### config.mk
export PLATFORM = ihp-sg13g2
export DESIGN_NAME = bcd_countdown_timer
export DESIGN_NICKNAME = d
export VERILOG_FILES = /design/src/rtl/bcd_countdown_timer.sv
export SDC_FILE = /design/constraint.sdc
export NUM_CORES = 1
export LEC_CHECK = 0
export ABC_CLOCK_PERIOD_IN_PS = 1400
export BUFFER_PORTS_ARGS = -buffer_cell sg13g2_buf_2
export CAP_MARGIN = 20
export CORE_UTILIZATION = 49
export DETAILED_ROUTE_END_ITERATION = 8
export PLACE_DENSITY_LB_ADDON = 0.05
export REMOVE_ABC_BUFFERS = 1
export SETUP_SLACK_MARGIN = 0.02
export SLEW_MARGIN = 30
export SYNTH_ARGS = -nofsm -noshare
export SYNTH_HDL_FRONTEND = slang
export SYNTH_SLANG_ARGS = --single-unit
### constraint.sdc
create_clock -name clk -period 1.4 [get_ports clk]
set_input_delay 0.28 -clock clk [delete_from_list [all_inputs] [get_ports clk]]
set_output_delay 0.28 -clock clk [all_outputs]
set_load 0.03 [all_outputs]
### src/rtl/bcd_countdown_timer.sv
// rtl/bcd_countdown_timer.sv - packed-BCD hh:mm:ss countdown timer with alarm
module bcd_countdown_timer (
    input  logic       clk,
    input  logic       reset,
    input  logic       tick,
    input  logic       load,
    input  logic [7:0] load_hour,
    input  logic [7:0] load_min,
    input  logic [7:0] load_sec,
    input  logic       start,
    input  logic       pause,
    input  logic       ack,
    output logic [7:0] hour,
    output logic [7:0] min,
    output logic [7:0] sec,
    output logic       running,
    output logic       done,
    output logic       alarm,
    output logic       load_err
);

    localparam logic [1:0] ST_IDLE    = 2'd0;
    localparam logic [1:0] ST_RUN     = 2'd1;
    localparam logic [1:0] ST_PAUSED  = 2'd2;
    localparam logic [1:0] ST_EXPIRED = 2'd3;

    logic [1:0] state;
    logic       load_ok;
    logic       is_zero;
    logic       expiring;
    logic [8:0] sec_dec;
    logic [8:0] min_dec;
    logic [8:0] hour_dec;

    // Returns {borrow, next}: a 00 field wraps to the given value and borrows upward.
    function automatic logic [8:0] bcd_dec(input logic [7:0] v, input logic [7:0] wrap);
        logic [8:0] r;
        if (v == 8'h00) begin
            r = {1'b1, wrap};
        end else if (v[3:0] != 4'd0) begin
            r = {1'b0, v[7:4], v[3:0] - 4'd1};
        end else begin
            r = {1'b0, v[7:4] - 4'd1, 4'h9};
        end
        return r;
    endfunction

    function automatic logic bcd_ok(input logic [7:0] v, input logic [7:0] max);
        return (v[3:0] <= 4'd9) && (v[7:4] <= 4'd9) && (v <= max);
    endfunction

    always_comb begin
        load_ok  = bcd_ok(load_hour, 8'h23) && bcd_ok(load_min, 8'h59) && bcd_ok(load_sec, 8'h59);
        is_zero  = (hour == 8'h00) && (min == 8'h00) && (sec == 8'h00);
        expiring = (hour == 8'h00) && (min == 8'h00) && (sec == 8'h01);
        sec_dec  = bcd_dec(sec, 8'h59);
        min_dec  = sec_dec[8] ? bcd_dec(min, 8'h59) : {1'b0, min};
        // Hour never borrows from 00 here: a zero value is never counted in RUN.
        hour_dec = min_dec[8] ? bcd_dec(hour, 8'h00) : {1'b0, hour};
    end

    assign running = (state == ST_RUN);

    always_ff @(posedge clk) begin
        if (!reset) begin
            state    <= ST_IDLE;
            hour     <= 8'h00;
            min      <= 8'h00;
            sec      <= 8'h00;
            done     <= 1'b0;
            alarm    <= 1'b0;
            load_err <= 1'b0;
        end else begin
            done     <= 1'b0;
            load_err <= 1'b0;
            if (load) begin
                if (load_ok) begin
                    hour  <= load_hour;
                    min   <= load_min;
                    sec   <= load_sec;
                    state <= ST_IDLE;
                    alarm <= 1'b0;
                end else begin
                    load_err <= 1'b1;
                end
            end else if (start || pause) begin
                // Any start/pause strobe suppresses that cycle's tick, even if ignored.
                if (start && !pause && (state == ST_IDLE || state == ST_PAUSED) && !is_zero) begin
                    state <= ST_RUN;
                end else if (pause && !start && state == ST_RUN) begin
                    state <= ST_PAUSED;
                end
            end else if (ack && state == ST_EXPIRED) begin
                state <= ST_IDLE;
                alarm <= 1'b0;
            end else if (tick && state == ST_RUN && !is_zero) begin
                hour <= hour_dec[7:0];
                min  <= min_dec[7:0];
                sec  <= sec_dec[7:0];
                if (expiring) begin
                    state <= ST_EXPIRED;
                    done  <= 1'b1;
                    alarm <= 1'b1;
                end
            end
        end
    end

endmodule

==> results of run 1 <==
per-stage QoR:
step	util	cell area (um2)	total power [mW]
after global routing	0.716	5090	1.81
after floorplan	-	3760	1.21
after detailed placement	0.663	4710	1.30
after CTS	0.689	4890	1.75
after global placement	0.663	4710	1.29
final	0.716	5090	1.75
metal layers:
layer | wire, um | vias to the layer above
Metal1 | - | 1255
Metal3 | 3950 | 71
Metal4 | 398 | 0
Metal2 | 4960 | 1091
Metal5 | 0 | -
placed cells by master (no fill, tap or decap):
cell	count
nand2b_1	5
dfrbpq_2	3
and2_1	11
o21ai_1	27
and4_1	1
or4_1	2
and3_2	1
nand4_1	7
xnor2_1	1
or2_1	1
buf_1	59
nand2_2	3
and3_1	5
a21o_1	3
nor2b_1	4
nor3_2	5
tiehi	29
buf_2	63
nor3_1	15
mux2_1	6
nand3b_1	1
nand3_1	8
nor2b_2	1
a22oi_1	11
nand2_1	21
xor2_1	2
buf_8	3
dfrbpq_1	26
a221oi_1	4
nor4_1	5
buf_4	9
inv_1	18
nor4_2	9
a21oi_1	18
nor2_1	31
a21oi_2	1
cell type report:
type / count / area (um2) / share of cell area
tie: 29 / 210 / 0.0414
inverter: 15 / 81.6 / 0.0160
timing repair buffer: 125 / 1070 / 0.210
clock buffer: 9 / 131 / 0.0257
sequential: 29 / 1430 / 0.280
multi-input combinational: 209 / 2150 / 0.423
clock inverter: 3 / 16.3 / 0.00321
logic make-up (layout without fill, tap and decap cells):
family / Yosys count / after routing / share of synthesized area
flops: 29 / 29 / 0.393
mux: 6 / 6 / 0.0301
xor+xnor: 3 / 3 / 0.0120
buf+inv: 23 / 152 / 0.0391
compound gates: 64 / 64 / 0.175
simple gates: 136 / 136 / 0.349
other cells: 1 / 29 / 0.00201
power groups by stage:
| stage | Sequential [mW] | Clock, mW | Combinational (mW) |
|---|---|---|---|
| 2_1_floorplan | 1.15 | 0 | 0.0654 |
| 3_3_place_gp | 1.15 | 0 | 0.150 |
| 3_5_place_dp | 1.15 | 0 | 0.152 |
| 4_1_cts | 1.13 | 0.464 | 0.153 |
| 5_1_grt | 1.13 | 0.500 | 0.182 |
| 6_report | 1.13 | 0.449 | 0.164 |
registers in the layout (all words and copies together), names as in the netlist:
signal	count
min	8
load_err	1
done	1
state	2
hour	8
sec	8
alarm	1
path summary, 6_finish.rpt:
check / to / slack, ns
max: min[6]$_SDFFE_PN0P_ / 0.03
min: sec[4]$_SDFFE_PN0P_ / 0.24
max reg2reg: min[6]$_SDFFE_PN0P_ / 0.03
min reg2reg: sec[7]$_SDFFE_PN0P_ / 0.31
worst max-delay path, stage by stage (launching register included):
cell and delay (ns):
dfrbpq_1 0.19, nor4_2 0.23, nand4_1 0.19, buf_1 0.11
o21ai_1 0.14, o21ai_1 0.11, buf_8 0.10, nor2b_2 0.09
nor3_2 0.08
what timing repair did:
| item | in CTS | in global routing |
|---|---|---|
| setup endpoints to repair | 6 | 27 |
| pin swaps | 1 | 15 |
| setup buffers | 1 | 8 |
| resized for setup | 1 | 20 |
| hold buffers | 0 | 0 |
==> metrics.txt, run 1 <==
Internal ~1.4 mW; chip height 121 um; CTS tree done; Mapped Cells 262; Chip Width 121 um; well tap count 0; via/cell ratio 5.77; Slew Viols, Final 0; Worst slew margin 0.905; Worst-Margin Slew 0.238 ns; first-pass GRT wire length 14.4 mm; Pleak 155 nW; Synth warnings 1; pin count of the biggest net entering global routing 9; Sum Neg Setup Slack 0 ns; CTS Sinks 29; TritonCTS Buffers 9; top-area cell type share of the netlist area 0.393; hold path startpoint load_sec[4]; vias in the first global route 2375; ant diodes 0; cell taking the most area after synthesis dfrbpq_1; Post-Layout Cell Count 419; min setup slack post-route between 0.02 and 0.03 ns; hold slack 0.236 ns; Final HPWL DP about 7.3 mm; RSZ-0062 raised after global routing yes; prevailing post-synth register cell dfrbpq_1; worst slack at placement -0.118 ns; most frequent cell after synthesis nor2_1; Worst-path clk slew ~0.04 ns; Clock Path Buffers 2; Flop pwr share 0.649; Final period util 0.981; PD cells 343 nW/um2; Clk Latency, worst-skew pair between 0.2 and 0.25 ns; Max VDD drop 0.00359 V; sw frac 0.179; WHS Path Cells 3; global route overflow 0; Worst Skew 0.00554 ns; combinational share of power 0.094; Crit Path Class flip-flop to flip-flop; Final ANT Viol Nets 0; reg2reg start min[2]$_SDFFE_PN0P_; routing usage on Metal3 0.136; nets@finish 449; final setup vio count 0; htree depth 3; top cells by area, synth dfrbpq_1 39%, o21ai_1 6.8%, nor2_1 6.2%, nor3_1 5.0%, a21oi_1 4.8%; area grow syn2layout 40.7%; Wirelength per Cell between 20 and 25 um; routing usage on Metal4 0; gr usage total 0.0895; sequential-to-total area share from yosys stat 0.393; max cap viols 0; Worst Path Max Fanout 7; #FFs+latches synth 29; IO Count 59; number of library cell types mapped by synthesis 29; share of layout cells above drive strength 1 0.234; initial antenna violation count 0; status finished clean; required time of the critical path approximately 1.5 ns; CP startpoint min[2]$_SDFFE_PN0P_; Core Rows 22; Die ar. 14600 um2; pins over their fanout limit 0; placed cell count 398; clock power share 0.257; 1st-pass router iterations 4; Detailed Route WL 9.31 mm; Cell Area, Synth 3620 um2; via count 2417; GR peak layer Metal2; Fin. Hold Viols 0; arrival time at the worst endpoint 1.47 ns; core area approximately 7100 um2; FF-to-FF path depth 8; min Tclk post-route 1.37 ns; Sw Pwr 312 uW; Synth top cells by count 31 x nor2_1, 29 x dfrbpq_1, 27 x o21ai_1; Fmax about 730 MHz; # port buffers between 50 and 60; Critical Path Source Type flip-flop; clock root cell buf_4; CP endpoint kind flip-flop; DRC 0; Placer Congestion 0.488; Filler Cell Count 361; DR iter-0 viols 147; effective utilization at floorplan 0.509; hold crit path type input port to flip-flop; Metal2 usage 0.234; Mean Syn Cell Area roughly 14 um2
Note: power is estimated with default switching activity, not from simulation.
==> run 2: changes to the inputs <==
--- a/config.mk
+++ b/config.mk
@@ -5,10 +5,10 @@
 export SDC_FILE = /design/constraint.sdc
 export NUM_CORES = 1
 export LEC_CHECK = 0
-export ABC_CLOCK_PERIOD_IN_PS = 1400
+export ABC_CLOCK_PERIOD_IN_PS = 1600
 export BUFFER_PORTS_ARGS = -buffer_cell sg13g2_buf_2
 export CAP_MARGIN = 20
-export CORE_UTILIZATION = 49
+export CORE_UTILIZATION = 56
 export DETAILED_ROUTE_END_ITERATION = 8
 export PLACE_DENSITY_LB_ADDON = 0.05
 export REMOVE_ABC_BUFFERS = 1
==> constraint.sdc (replaced) <==
create_clock -name clk -period 1.6 [get_ports clk]
set_input_delay 0.32 -clock clk [delete_from_list [all_inputs] [get_ports clk]]
set_output_delay 0.32 -clock clk [all_outputs]
set_load 0.03 [all_outputs]
==> run 2 against run 1 <==
Sequential share of layout area grew 2.4 points. Sequential cell count did not move. Clock power shrank 12%. Combinational power decreased by 21%. Count of clock-buffer cells in the layout did not move.
==> metrics.txt, run 2 (synthesized netlist as in run 1, its figures left out) <==
status finished clean; vias in the first global route 2182; arrival time at the worst endpoint ~1.5 ns; CTS Sinks 29; Wirelength per Cell 22.3 um; Critical Path Source Type flip-flop; gr usage total 0.0893; initial antenna violation count 0; Metal4 wire len 287 um; IO Count 59; Final ANT Viol Nets 0; Die ar. 13300 um2; required time of the critical path 1.68 ns; most common cell after layout, fill and taps aside buf_2; Regs by FF count hour: 8 flops, min: 8 flops, sec: 8 flops; Fmax roughly 700 MHz; Chip Width about 120 um; Worst Path Max Fanout 7; min Tclk post-route 1.44 ns; global route overflow 0; # port buffers 58; commonest cells after routing, fill and taps aside 59 x buf_2, 31 x nor2_1, 29 x dfrbpq_1, 29 x tiehi, 28 x buf_1; via count 2230; Clk Latency, worst-skew pair 0.23 ns; Placer Congestion 0.498; Pleak 105 nW; pin count of the biggest net entering global routing 9; Clock Path Buffers 2; Final period util 0.898; max cap viols 0; htree depth 3; DR WL Metal3 3.54 mm; Filler Cell Count 300; min setup slack post-route 0.163 ns; first-pass GRT wire length 13.7 mm; Top Metal Used Metal5; Worst slew margin 0.855; Core Rows 20; Worst-Margin Slew 0.363 ns; RSZ-0062 raised after global routing no; chip height 115 um; Final HPWL DP around 6.9 mm; hold_buf cts 0; effective utilization at floorplan 0.600; ant diodes 0; Finished Cell Area 4670 um2; DRC 0; worst slack at placement -0.00921 ns; pins over their fanout limit 0; core area 6020 um2; final setup vio count 0; Fin. Hold Viols 0; Max VDD drop between 0.006 and 0.007 V; CP endpoint kind flip-flop; clock root cell buf_4; Crit Path Class flip-flop to flip-flop; area grow syn2layout 29.1%; DR iter-0 viols 112; Slew Viols, Final 0; 1st-pass router iterations 5; hold crit path type input port to flip-flop; Worst Skew 0.00764 ns; Detailed Route WL between 8 and 9 mm; wl on Metal2 between 4 and 5 mm; PD cells 325 nW/um2; CTS tree done; TritonCTS Buffers 9; well tap count 0; share of layout cells above drive strength 1 0.197; via/cell ratio 5.85; DP Area 4490 um2; nets@finish 411; Worst-path clk slew 0.04 ns
-- run 2: path summary, 6_finish.rpt --
kind                              end  slack (ns)                start  cells past startpoint
hold / removal    sec[4]$_SDFFE_PN0P_        0.27          load_sec[4]                      3
hold reg to reg   sec[7]$_SDFFE_PN0P_        0.30  sec[7]$_SDFFE_PN0P_                      2
setup / recovery  min[1]$_SDFFE_PN0P_        0.16  min[0]$_SDFFE_PN0P_                      7
setup reg to reg  min[1]$_SDFFE_PN0P_        0.16  min[0]$_SDFFE_PN0P_                      7
-- run 2: cell type report --
type | count | area (um2) | share of cell area
Sequential cell | 29 | 1420 | 0.304
Tie cell | 29 | 210 | 0.0451
Timing Repair Buffer | 87 | 738 | 0.158
Multi-Input combinational cell | 209 | 2070 | 0.443
Inverter | 15 | 81.6 | 0.0175
Clock inverter | 3 | 16.3 | 0.00350
Clock buffer | 9 | 131 | 0.0280
-- run 2: worst max-delay path, stage by stage, from the launching register on --
cell and delay, ns:
dfrbpq_1 0.24, nor4_2 0.23, nand4_1 0.19, buf_1 0.13, nor2_1 0.07, o21ai_1 0.21, and2_1 0.14, nor3_1 0.09
-- run 2: where the power goes --
| part | switching (mW) | internal [mW] | total [mW] |
|---|---|---|---|
| Combinational | 0.0791 | 0.0503 | 0.129 |
| Clock | 0.183 | 0.211 | 0.394 |
| Sequential | 0.00442 | 0.987 | 0.992 |
| Total | 0.267 | 1.25 | 1.52 |
-- run 2: per-stage QoR --
step / hold WS [ns] / utilization / instances / total power, mW / TNS [ns]
after global routing: 0.265 / 0.775 / 381 / 1.57 / 0
after CTS: 0.263 / 0.770 / 380 / 1.52 / 0
after floorplan: 0.328 / - / 282 / 1.06 / 0
after detailed placement: 0.290 / 0.745 / 368 / 1.13 / -0.0102
final: 0.273 / 0.775 / 381 / 1.52 / 0
after global placement: 0.281 / 0.745 / 368 / 1.13 / 0
-- run 2: repair_timing --
| action | CTS | global route |
|---|---|---|
| setup endpoints to repair | 0 | 8 |
| setup buffers | 0 | 1 |
| resized for setup | 0 | 2 |
-- run 2: layer usage --
metal   GRT usage  vias to the layer above
Metal2      0.239                      969
Metal5          0                        -
Metal4          0                        2
Metal1          -                     1184
Metal3      0.132                       75
==> run 3: changes to the inputs <==
--- a/config.mk
+++ b/config.mk
@@ -10,7 +10,7 @@
 export CAP_MARGIN = 20
 export CORE_UTILIZATION = 56
 export DETAILED_ROUTE_END_ITERATION = 8
-export PLACE_DENSITY_LB_ADDON = 0.05
+export PLACE_DENSITY = 0.84
 export REMOVE_ABC_BUFFERS = 1
 export SETUP_SLACK_MARGIN = 0.02
 export SLEW_MARGIN = 30
==> run 3 against run 2 <==
Clock skew shrank 0.00058 ns. Fmax shrank 1.6%. Cell count grew 2.4%. Worst hold slack gained 0.0076 ns. Routed wire length grew 1.4%. Critical path depth grew 1. Sequential cell count is the same.
==> metrics.txt, run 3 (synthesized netlist as in run 1, its figures left out) <==
status finished clean; most common cell after layout, fill and taps aside buf_2; ant diodes 0; max cap viols 0; Filler Cell Count 295; CTS Sinks 29; global route overflow 0; Detailed Route WL 8.63 mm; core area 6020 um2; Clk Latency, worst-skew pair 0.22 ns; Worst-Margin Slew 0.233 ns; well tap count 0; final setup vio count 0; Worst-path clk slew 0.04 ns; CP endpoint kind flip-flop; via count 2348; htree depth 3; Worst Path Max Fanout 6; first-pass GRT wire length ~14 mm; clock power share 0.258; DRC 0; via/cell ratio about 6; required time of the critical path 1.70 ns; commonest cells after routing, fill and taps aside 61 x buf_2, 35 x buf_1, 31 x nor2_1; chip height 115 um; Fin. Hold Viols 0; DR iter-0 viols 175; pin count of the biggest net entering global routing 9; arrival time at the worst endpoint 1.56 ns; Crit Path Class flip-flop to flip-flop; Fmax 685 MHz; hold slack 0.281 ns; Regs by FF count hour: 8 flops, min: 8 flops, sec: 8 flops; vias in the first global route roughly 2.3k; Wirelength per Cell 22.1 um; RSZ-0062 raised after global routing no; hold crit path type input port to flip-flop; Core Util, Final 0.786; IO Count 59; Placer Congestion 0.494; Worst slew margin 0.907; Sw Pwr roughly 270 uW; Flop pwr share 0.655; CTS tree done; combinational share of power 0.087; share of layout cells above drive strength 1 0.197; Pleak 102 nW; TritonCTS Buffers 9; Clock Path Buffers 2; pins over their fanout limit 0; Chip Width 115 um; Critical Path Source Type flip-flop; area grow syn2layout 31.0%; Final HPWL DP 6.82 mm; 1st-pass router iterations 4; Slew Viols, Final 0; Worst Skew 0.00706 ns; Final period util 0.913; Internal 1.25 mW; PD cells 320 nW/um2; Max VDD drop roughly 0.0021 V; min Tclk post-route 1.46 ns; Core Rows 20; effective utilization at floorplan 0.600; # port buffers 58; Die ar. 13300 um2; nets@finish 420; initial antenna violation count 0; gr usage total 0.0907; sw frac 0.175; Final ANT Viol Nets 0; clock root cell buf_4
-- run 3: cell types whose count changed in the layout (fill, tap and decap cells not counted), sizes merged --
| cell | before | now |
|---|---|---|
| buf | 96 | 105 |
-- run 3: area by class of cell --
type                    instances  area (um2)  area share
clock buffers                   9         131      0.0276
repair buffers                 96         807       0.170
flip-flops and latches         29        1420       0.300
multi-input cells             209        2070       0.437
tie cells                      29         210      0.0444
inverters                      15        81.6      0.0172
clock inverters                 3        16.3     0.00345
-- run 3: power groups by stage --
stage	Clock, mW	Combinational, mW	Sequential (mW)
finish	0.391	0.131	0.992
floorplan	0	0.0572	1.00
global placement	0	0.125	1.00
CTS	0.395	0.128	0.991
global route	0.429	0.146	0.991
detailed placement	0	0.127	1.00
-- run 3: what timing repair did --
action                                  in CTS  in global routing
gates resized for setup                      0                  2
pin swaps                                    1                  2
setup buffers                                3                  4
hold buffers                                 0                  0
endpoints found under the setup margin       1                  4
-- run 3: final timing paths --
| kind | startpoint | end | slack [ns] | depth (start not counted) |
|---|---|---|---|---|
| min | reset | done$_SDFF_PP0_ | 0.28 | 2 |
| max | min[2]$_SDFFE_PN0P_ | min[5]$_SDFFE_PN0P_ | 0.14 | 8 |
| max reg2reg | min[2]$_SDFFE_PN0P_ | min[5]$_SDFFE_PN0P_ | 0.14 | 8 |
| min reg2reg | sec[7]$_SDFFE_PN0P_ | sec[7]$_SDFFE_PN0P_ | 0.30 | 2 |
-- run 3: worst max-delay path, stage by stage, from the launching register on --
cell and delay (ns):
dfrbpq_1 0.23, nor4_2 0.24, nand4_1 0.26, o21ai_1 0.19
o21ai_1 0.12, buf_2 0.12, buf_1 0.07, nor2_1 0.06
nor3_1 0.04
-- run 3: routing by layer --
metal	vias to the layer above	wire, um	GRT usage
Metal1	1194	-	-
Metal2	1074	4540	0.244
Metal3	80	3700	0.133
Metal4	0	390	0
Metal5	-	0	0
-- run 3: metrics by stage --
stage | TNS [ns] | std cells | total power [mW] | instance area (um2) | setup slack, ns
finish | 0 | 390 | 1.51 | 4740 | 0.140
global route | 0 | 390 | 1.57 | 4740 | 0.0681
CTS | 0 | 386 | 1.51 | 4680 | 0.0795
detailed placement | -0.00608 | 371 | 1.13 | 4510 | -0.00608
global placement | 0 | 371 | 1.13 | 4510 | 0.0171
floorplan | 0 | 282 | 1.06 | 3760 | 0.0134
